==> config.mk <==
export PLATFORM = ihp-sg13g2
export DESIGN_NAME = if_stage
export DESIGN_NICKNAME = d
export VERILOG_FILES = /design/src/rtl/if_stage.sv
export SDC_FILE = /design/constraint.sdc
export NUM_CORES = 1
export LEC_CHECK = 0
export ABC_AREA = 1
export BUFFER_PORTS_ARGS = -buffer_cell sg13g2_buf_2
export CAP_MARGIN = 20
export CORE_ASPECT_RATIO = 1.25
export CORE_MARGIN = 20
export CORE_UTILIZATION = 47
export DETAILED_ROUTE_END_ITERATION = 8
export PLACE_DENSITY = 0.79
export SYNTH_ARGS = -nofsm -noshare
export SYNTH_HDL_FRONTEND = slang
export SYNTH_SLANG_ARGS = --single-unit
==> constraint.sdc <==
create_clock -name clk_i -period 2.3 [get_ports clk_i]
set_input_delay 0.115 -clock clk_i [delete_from_list [all_inputs] [get_ports clk_i]]
set_output_delay 0.115 -clock clk_i [all_outputs]
set_load 0.005 [all_outputs]
==> src/rtl/if_stage.sv <==
// if_stage: RISC-V instruction fetch stage with PC, IF/ID register, stall/flush handling and fetch counter.
module if_stage #(
  parameter logic [31:0] RESET_PC  = 32'h00000000,
  parameter logic [31:0] NOP_INSTR = 32'h00000013
) (
  input  logic        clk_i,
  input  logic        rst_i,
  input  logic        start_i,
  input  logic        stall_i,
  input  logic        flush_i,
  input  logic [31:0] branch_target_i,
  output logic [31:0] imem_addr_o,
  input  logic [31:0] imem_instr_i,
  output logic [31:0] pc_o,
  output logic [31:0] ifid_pc_o,
  output logic [31:0] ifid_instr_o,
  output logic        ifid_valid_o,
  output logic [31:0] fetch_count_o
);
  typedef enum logic {IDLE, RUN} state_t;
  state_t      state, state_n;
  logic [31:0] pc_n, ifid_pc_n, ifid_instr_n, fetch_count_n;
  logic        ifid_valid_n, bubble, load;
  assign imem_addr_o = pc_o;
  always_ff @(posedge clk_i) begin
    if (rst_i) begin
      state         <= IDLE;
      pc_o          <= RESET_PC;
      ifid_pc_o     <= '0;
      ifid_instr_o  <= NOP_INSTR;
      ifid_valid_o  <= 1'b0;
      fetch_count_o <= '0;
    end else begin
      state         <= state_n;
      pc_o          <= pc_n;
      ifid_pc_o     <= ifid_pc_n;
      ifid_instr_o  <= ifid_instr_n;
      ifid_valid_o  <= ifid_valid_n;
      fetch_count_o <= fetch_count_n;
    end
  end
  // Priority in RUN: stop > flush > stall > normal fetch; IDLE ignores flush and stall.
  always_comb begin
    state_n = state;
    bubble  = 1'b0;
    load    = 1'b0;
    pc_n    = pc_o;
    if (state == IDLE) begin
      state_n = start_i ? RUN : IDLE;
      bubble  = 1'b1;
    end else if (!start_i) begin
      state_n = IDLE;
      bubble  = 1'b1;
    end else if (flush_i) begin
      pc_n   = branch_target_i & ~32'h3;
      bubble = 1'b1;
    end else if (!stall_i) begin
      pc_n = pc_o + 32'd4;
      load = 1'b1;
    end
    ifid_pc_n     = bubble ? 32'h0 : load ? pc_o : ifid_pc_o;
    ifid_instr_n  = bubble ? NOP_INSTR : load ? imem_instr_i : ifid_instr_o;
    ifid_valid_n  = bubble ? 1'b0 : load ? 1'b1 : ifid_valid_o;
    fetch_count_n = load ? fetch_count_o + 32'd1 : fetch_count_o;
  end
endmodule

==> results.toml, run 1 <==
[clock_tree]
clk_latency_ns = 0.36
cts_root_buf = "buf_8"
clk_pin_slew_ns = 0.02
clockBufferDepth = 3
numCtsBuffers = 49
cts_tree = "built"
cts_sinks = 126
htree_levels = 5

[global_route]
grt_pass1_wl_um = 43500
antenna_found_initial = 0
top_usage_layer = "Metal2"
metal3_usage_pct = 15.4
global_route.usage.metal4_pct = 0.226
grt_pass1_vias = 6146
grt_use_metal2_pct = 26.0
grtUsageTotal_pct = 10.1
gr-total-overflow = 0
grt_max_degree = 17

[outcome]
outcome = "finished, violations left"
violations = "fanout limit"

[pwr]
clockPowerShare_pct = 47.2
p_seq_share_pct = 49.1
max-vdd-ir-drop_uv = 10100
p_per_area_nw_per_um2 = 372
p_int_mw = 5.16
fin_total_pwr_mw = 6.10
switching_share_pct = 15.5
switchingPower_uw = 948
combPwrFrac_pct = 3.7
p_leak_nw = 521

[logic_synthesis]
avgSynthCellArea_sq_um = 15.3
yosysUniqueCellTypes = 25
yosysTopAreaCell = "dfrbpq_1"
synth_commonest_cells = "126 x dfrbpq_1, 104 x inv_1, 103 x a21oi_1"
yosysMostFrequentCell = "dfrbpq_1"
synth_ff_type = "dfrbpq_1"
synth.area.top_cells = "dfrbpq_1 55%, a21oi_1 8.4%, o21ai_1 7.7%, inv_1 5.1%, buf_1 4.9%"
yosys_register_bits = 126
synth_top_area_share_pct = 55.3
yosysSeqAreaShare_pct = 55.3
syn_inst = 728
yosysWarnings = 1
syn_area_sq_um = 11200

[setup_path]
cp_max_fo = 7
startpoint = "imem_addr_o[4]"
worst-path-buf-inv = 2
startpoint_type = "flip-flop"
cp.required_ns = 2.53
r2r-start = "imem_addr_o[4]"
reg2regPathDepth = 17
r2r_setup_slack_ns = 0.01
slowest_stage = "dfrbpq_2"
slowest_delay_ns = 0.19
r2r_end = "imem_addr_o[29]"
path_cells = "nand3_1 -> nor3_2 -> nand4_1 -> nor3_2 -> nand4_1 -> nor3_2 -> nand4_1 -> nor3_2 -> nand4_1 -> buf_2 -> nor3_2 -> buf_8 -> nand2_1 -> nand2_1 -> nand3_1 -> nand2b_2 -> a21oi_2"
path_delay_family = "simple AND/OR/NAND/NOR gates"
worstSetupPathType = "flip-flop to flip-flop"
critPathCaptureType = "flip-flop"
crit_top_cell = "nor3_2"
critPathArrivalTime_ns = 2.52

[placement]
place_congestion = 0.570
dp.cells = 1067
io_buffers = 221
placed_cell_area_sq_um = 14000
preCtsSetupSlack_ns = -0.0282
dp_hpwl_um = 21600

[sta]
hold_viol = 0
maxSlewHeadroom_pct = 91.9
worst_slew_pin_slew_ns = 0.203
skew_ns = 0.00617
post-route-period-util_pct = 99.4
drv_fanout = 1
min_period_ns = 2.29
worst_slack_ns = 0.0130
holdWs_ns = 0.0241
final.setup.tns_ns = 0
rsz0062_at_grt = "yes"
max_freq_mhz = 437
finalSetupViolations = 0
slew_violations = 0

[route]
vias = 6174
ant_nets = 0
route.detailed.drc = 0
first_pass_iters = 4
drt_iter0_drc = 395
wl_per_cell_um = 25.0
viasPerCell = 5.26
routed_wl_um = 29300

[die]
fp.dieArea_sq_um = 37800
fp.coreArea_sq_um = 22800
io_pins = 230
taps = 0
fp-row-count = 44
die_y_um = 212
initial_utilization_pct = 48.9
dieWidth_um = 178

[layout]
area_growth_pct = 47.1
drive_gt1_share_pct = 26.3
stdcell_area_sq_um = 16400
final_util_pct = 72.0
antenna_cells = 0
nets = 1240
instances_no_fill = 1173

[hold_path]
hold_depth = 3
hold_path_class = "primary input to flip-flop"
holdPathEnd = "imem_addr_o[7]"
hold_path_startpoint = "branch_target_i[7]"

[job]
maxCapViolCount = 0
-- cells in the final DEF (no fill, tap or decap), types with 2 or more instances in the layout --
cell / instances
nor3_2: 7
nand2b_1: 6
nor3_1: 31
tielo: 6
nor2_2: 8
a21oi_1: 101
inv_1: 102
xor2_1: 2
buf_1: 76
nand3_1: 11
nor2b_1: 6
buf_16: 16
nand2_2: 7
nor2_1: 37
inv_2: 4
a21oi_2: 3
nand3b_1: 2
o21ai_1: 95
xnor2_1: 11
tiehi: 126
a21o_1: 16
buf_8: 34
nand4_1: 11
dfrbpq_2: 3
a221oi_1: 6
nand2_1: 56
dfrbpq_1: 123
dlygate4sd3_1: 40
buf_2: 222
-- tightest hold or removal path, cell delays in order --
cell and delay (ns):
buf_2 0.07, a21oi_1 0.08, a221oi_1 0.08
-- logic make-up after synthesis --
logic type	count (synthesis)	share of synthesized area (%)
other	2	0.130
flip-flops	126	55.3
buffers and inverters	180	10.1
AND/OR/NAND/NOR	186	14.0
XOR/XNOR	13	1.69
AO/OA/AOI/OAI	221	18.8
-- routing by layer --
| layer | wire length [um] | vias to the layer above |
|---|---|---|
| Metal3 | 12800 | 141 |
| Metal1 | - | 3221 |
| Metal2 | 15600 | 2810 |
| Metal4 | 915 | 2 |
| Metal5 | 3 | - |
-- state kept, by name (all words and copies together), names as in the netlist --
register       cells
ifid_instr_o      32
imem_addr_o       30
fetch_count_o     32
ifid_valid_o       1
ifid_pc_o         30
state              1
-- how the worst max path moves through the flow --
stage               cells past startpoint  slack [ns]                end
global route                           17       -0.22    imem_addr_o[31]
finish                                 17        0.01    imem_addr_o[29]
global placement                       24        0.06  fetch_count_o[24]
detailed placement                     15       -0.03    imem_addr_o[29]
floorplan                              15       -0.11    imem_addr_o[29]
CTS                                    23       0.001  fetch_count_o[24]
-- power groups by stage --
stage	clock, mW	combinational, mW	sequential, mW
CTS	2.91	0.212	3.00
global route	3.02	0.246	3.00
detailed placement	0	0.169	3.02
global placement	0	0.168	3.02
finish	2.88	0.224	3.00
floorplan	0	0.0906	3.02
-- timing repair --
action,in CTS,in global routing
gates resized for setup,0,26
setup buffers,1,13
hold endpoints to repair,40,0
pin swaps,1,10
setup endpoints to repair,3,15
hold buffers,40,0
cloned,0,0
-- final cells by class --
type	instances	area [sq um]
multi-input combinational	420	3950
inverter	104	573
timing repair buffer	338	3240
tie	132	958
clock inverter	2	10.9
fill	1042	6400
clock buffer	51	1520
sequential	126	6180
Note: power is estimated with default switching activity, not from simulation.
==> inputs of run 2 (changes only) <==
--- a/config.mk
+++ b/config.mk
@@ -10,9 +10,11 @@
 export CAP_MARGIN = 20
 export CORE_ASPECT_RATIO = 1.25
 export CORE_MARGIN = 20
-export CORE_UTILIZATION = 47
+export CORE_UTILIZATION = 56
+export CTS_CLUSTER_SIZE = 5
 export DETAILED_ROUTE_END_ITERATION = 8
-export PLACE_DENSITY = 0.79
+export GPL_ROUTABILITY_DRIVEN = 0
+export PLACE_DENSITY = 0.88
 export SYNTH_ARGS = -nofsm -noshare
 export SYNTH_HDL_FRONTEND = slang
 export SYNTH_SLANG_ARGS = --single-unit
==> constraint.sdc (replaced) <==
create_clock -name clk_i -period 2.8 [get_ports clk_i]
set_input_delay 0.14 -clock clk_i [delete_from_list [all_inputs] [get_ports clk_i]]
set_output_delay 0.14 -clock clk_i [all_outputs]
set_load 0.005 [all_outputs]
==> run 2 against run 1 <==
Against the previous run:
- the run still ends with fanout limit unresolved
- clock power shrank 17%
- critical endpoint is now imem_addr_o[26]
- maximum frequency decreased by 13%
- sequential power decreased by 18%
- clock-buffer cell count is 2 lower
- combinational power down 17%
- largest power group unchanged
==> results.toml, run 2 (synthesis gave the netlist of run 1 again) <==
[outcome]
outcome = "finished, violations left"
violations = "fanout limit"

[clock_tree]
numCtsBuffers = 49
cts_tree = "built"
clockBufferDepth = 3
clk_latency_ns = 0.37
cts_sinks = 126
cts_root_buf = "buf_8"
clk_pin_slew_ns = 0.02
htree_levels = 5

[placement]
dp_hpwl_um = 21200
placed_cell_area_sq_um = 14000
dp.cells = 1058
io_buffers = 221

[hold_path]
hold_path_class = "primary input to flip-flop"

[setup_path]
worstSetupPathType = "flip-flop to flip-flop"
startpoint = "imem_addr_o[2]"
r2r-start = "imem_addr_o[2]"
cp.required_ns = 3.03
r2r_setup_slack_ns = 0.18
cp_max_fo = 5
critPathCaptureType = "flip-flop"
startpoint_type = "flip-flop"
crit_end = "imem_addr_o[26]"
r2r_end = "imem_addr_o[26]"
critPathArrivalTime_ns = 2.84
reg2regPathDepth = 17

[sta]
drv_fanout = 1
holdWs_ns = 0.0237
min_period_ns = 2.62
slew_violations = 0
post-route-period-util_pct = 93.4
worst_slew_pin_slew_ns = 0.505
hold_viol = 0
skew_ns = 0.0183
max_freq_mhz = 382
maxSlewHeadroom_pct = 79.8
finalSetupViolations = 0

[pwr]
p_leak_nw = 341
max-vdd-ir-drop_uv = 6060
fin_total_pwr_mw = 5.03
p_per_area_nw_per_um2 = 310

[layout]
final_common_cell = "buf_2"
multi_input_area_sq_um = 3860
final_util_pct = 83.1
fillCellCount = 714
stdcell_area_sq_um = 16200
antenna_cells = 0
instances_no_fill = 1157
area_growth_pct = 45.0
regArea_sq_um = 6170
layout_common_cells = "223 x buf_2, 126 x dfrbpq_1, 126 x tiehi"
largestRegisters = "fetch_count_o (32), ifid_instr_o (32)"
drive_gt1_share_pct = 24.3
nets = 1226

[global_route]
antenna_found_initial = 0
gr-total-overflow = 0
grt_use_metal2_pct = 31.8
metal3_usage_pct = 17.1
grt_max_degree = 17
top_usage_layer = "Metal2"
grtUsageTotal_pct = 11.9
grt_pass1_vias = 6189
grt_pass1_wl_um = 44100
global_route.usage.metal4_pct = 0.498

[die]
dieWidth_um = 166
fp-row-count = 41
initial_utilization_pct = 57.3
fp.dieArea_sq_um = 32900
io_pins = 230
fp.coreArea_sq_um = 19500
taps = 0
die_y_um = 198

[route]
vias = 6445
drt_iter0_drc = 437
first_pass_iters = 5
wl_per_cell_um = 26.8
ant_nets = 0
viasPerCell = 5.57
routed_wl_um = 31000
route.detailed.drc = 0

[job]
maxCapViolCount = 0
## run 2: cell count changes in the layout (fill, tap and decap cells not counted), sizes merged
cell / previous run / this run
buf: 349 / 333
## run 2: timing repair
action,in CTS,in global routing
hold endpoints to repair,37,5
hold buffers,35,5
endpoints found under the setup margin,2,8
resized for setup,0,2
pin swaps,1,4
setup buffers,1,7
## run 2: worst min path at each step
stage                         from              end  slack, ns  cells after the start
5_1_grt                    flush_i   imem_addr_o[4]     -0.005                      3
2_1_floorplan              stall_i     ifid_valid_o       0.22                      1
6_report       branch_target_i[10]  imem_addr_o[10]       0.02                      3
3_5_place_dp       ifid_instr_o[2]  ifid_instr_o[2]       0.28                      2
4_1_cts        branch_target_i[10]  imem_addr_o[10]      0.002                      3
3_3_place_gp         ifid_pc_o[13]    ifid_pc_o[13]       0.27                      2
## run 2: metal layers
layer   up-vias  wire length, um  share of wire, %
Metal1     3190                -                 -
Metal2     3017            17100                55
Metal3      238            12500                40
Metal4        0             1480               4.8
Metal5        -                0                 0
## run 2: final cells by class
type / instances / share of cell area [%]
clock buffer: 49 / 9.29
clock inverter: 2 / 0.0672
inverter: 104 / 3.50
multi-input combinational: 420 / 23.9
sequential: 126 / 38.1
tie: 132 / 5.92
timing repair buffer: 324 / 19.3
## run 2: metrics by stage
step	TNS, ns	worst slack (ns)
after floorplan	0	0.360
after global placement	0	0.132
after detailed placement	0	0.0266
after CTS	0	0.0457
after global routing	-0.124	-0.0620
final	0	0.185
## run 2: critical path, stage by stage (launching register included)
cell      delay, ns
dfrbpq_1       0.22
nand3_1        0.18
nor3_2         0.15
nand4_1        0.11
buf_2          0.11
nor3_2         0.09
nand4_1        0.21
nor3_2         0.17
nand4_1        0.20
nor3_2         0.17
nand4_1        0.16
buf_2          0.12
buf_1          0.09
nor2_1         0.13
nor2_1         0.07
o21ai_1        0.10
nand2b_1       0.10
a21oi_1        0.08
## run 2: report_power, final
group / internal, mW / switching, mW / total, mW
Combinational: 0.0844 / 0.101 / 0.186
Sequential: 2.45 / 0.0104 / 2.46
Clock: 1.69 / 0.688 / 2.38
Total: 4.23 / 0.800 / 5.03
==> inputs of run 3 (changes only) <==
==> constraint.sdc (replaced) <==
create_clock -name clk_i -period 2.8 [get_ports clk_i]
set_input_delay 0.28 -clock clk_i [delete_from_list [all_inputs] [get_ports clk_i]]
set_output_delay 0.28 -clock clk_i [all_outputs]
set_load 0.005 [all_outputs]
==> run 3 against run 2 <==
Against the previous run:
- register-to-register slack lost 0.05 ns
- the flow still finishes with violations (fanout limit)
- power fell by 0.99%
- first-iteration DRC count shrank 38%
- highest routed layer unchanged
- cell area shrank 3.9%
==> results.toml, run 3 (synthesis gave the netlist of run 1 again) <==
[layout]
regArea_sq_um = 6170
drive_gt1_share_pct = 25.0
area_growth_pct = 39.3
final_util_pct = 79.8
stdcell_area_sq_um = 15600
multi_input_area_sq_um = 3860
instances_no_fill = 1120
antenna_cells = 0
fillCellCount = 815
layout_common_cells = "224 x buf_2, 126 x dfrbpq_1, 126 x tiehi"
nets = 1189
largestRegisters = "fetch_count_o (32), ifid_instr_o (32)"
final_common_cell = "buf_2"

[sta]
final.setup.tns_ns = 0
hold_viol = 0
finalSetupViolations = 0
worst_slew_pin_slew_ns = 0.525
drv_fanout = 1
worst_slack_ns = 0.131
post-route-period-util_pct = 95.3
maxSlewHeadroom_pct = 79.1
max_freq_mhz = 375
min_period_ns = 2.67
slew_violations = 0
skew_ns = 0.00558

[setup_path]
worstSetupPathType = "flip-flop to flip-flop"
critPathCaptureType = "flip-flop"
cp.required_ns = 3.03
r2r-start = "imem_addr_o[3]"
cp_max_fo = 6
startpoint_type = "flip-flop"
critPathArrivalTime_ns = 2.90
r2r_setup_slack_ns = 0.13
startpoint = "imem_addr_o[3]"

[route]
vias = 5935
routed_wl_um = 28000
viasPerCell = 5.30
first_pass_iters = 4
drt_iter0_drc = 269
route.detailed.drc = 0
ant_nets = 0
wl_per_cell_um = 25.0

[clock_tree]
cts_root_buf = "buf_8"
cts_hold_buf = 0
cts_resized = 0
clk_latency_ns = 0.36
clockBufferDepth = 3
cts_tree = "built"
cts_sinks = 126
clk_pin_slew_ns = 0.02
htree_levels = 5
numCtsBuffers = 49

[die]
die_y_um = 198
fp-row-count = 41
fp.coreArea_sq_um = 19500
fp.dieArea_sq_um = 32900
dieWidth_um = 166
initial_utilization_pct = 57.3
io_pins = 230
taps = 0

[global_route]
antenna_found_initial = 0
grt_pass1_wl_um = 41500
grt_max_degree = 17
grt_pass1_vias = 5788
grtUsageTotal_pct = 11.1
gr-total-overflow = 0

[placement]
io_buffers = 221
placed_cell_area_sq_um = 14000
dp_hpwl_um = 21600
dp.cells = 1060
preCtsSetupSlack_ns = -0.0132

[pwr]
max-vdd-ir-drop_uv = 4890
p_leak_nw = 356
combPwrFrac_pct = 2.9
switching_share_pct = 15.7
p_per_area_nw_per_um2 = 320
p_int_mw = 4.20
clockPowerShare_pct = 47.6
switchingPower_uw = 781
p_seq_share_pct = 49.4

[outcome]
outcome = "finished, violations left"
violations = "fanout limit"

[hold_path]
hold_path_startpoint = "stall_i"
hold_path_class = "primary input to flip-flop"

[job]
maxCapViolCount = 0
[run 3: cell count changes in the layout (fill, tap and decap cells not counted)]
| cell | change |
|---|---|
| buf_2 | +1 |
| nor2_2 | -1 |
| nand2_1 | +1 |
| nor2_1 | +1 |
| buf_1 | +2 |
| nand2_2 | -1 |
| dlygate4sd3_1 | -40 |
[run 3: worst max-delay path, cell delays in order, from the launching register on]
cell and delay, ns:
dfrbpq_1 0.25, nand3_1 0.11, buf_2 0.11, nor3_2 0.11, nand4_1 0.20, nor3_2 0.13, nand4_1 0.13, buf_2 0.13
nor3_2 0.13, nand4_1 0.14, buf_2 0.12, nor3_2 0.13, nand4_1 0.21, nor3_2 0.23, buf_1 0.13, nand3_1 0.08
nand3_1 0.08, nand2b_2 0.07, a21oi_2 0.06
[run 3: final cells by class]
type,instances,share of cell area [%]
clock inverter,2,0.0700
multi-input combinational,420,24.8
tie,132,6.16
clock buffer,49,9.67
inverter,104,3.64
sequential,126,39.7
timing repair buffer,287,16.0
[run 3: routing by layer]
layer	wire length, um	GRT usage (%)	up-vias
Metal5	0	0	-
Metal4	586	0.0831	0
Metal3	11500	16.0	120
Metal2	15900	30.2	2702
Metal1	-	-	3113
[run 3: what timing repair did]
item                       4_1_cts  5_1_grt
setup endpoints to repair        4        8
setup buffers                    1        8
pin swaps                        2        3
[run 3: final timing paths]
path,depth (start not counted),to
max,18,imem_addr_o[29]
min,2,ifid_valid_o
max reg2reg,18,imem_addr_o[29]
min reg2reg,2,ifid_instr_o[26]
[run 3: power by group through the flow]
| stage | logic (mW) | clock network (mW) | registers (mW) |
|---|---|---|---|
| 6_report | 0.146 | 2.37 | 2.46 |
| 3_5_place_dp | 0.139 | 0 | 2.48 |
| 5_1_grt | 0.161 | 2.48 | 2.46 |
| 4_1_cts | 0.140 | 2.38 | 2.46 |
| 3_3_place_gp | 0.136 | 0 | 2.48 |
| 2_1_floorplan | 0.0745 | 0 | 2.48 |
[run 3: stage by stage]
| step | power (mW) | hold WS, ns |
|---|---|---|
| 2_1_floorplan | 2.55 | 0.271 |
| 3_3_place_gp | 2.62 | 0.274 |
| 3_5_place_dp | 2.62 | 0.277 |
| 4_1_cts | 4.98 | 0.0764 |
| 5_1_grt | 5.10 | 0.0760 |
| 6_report | 4.98 | 0.0954 |
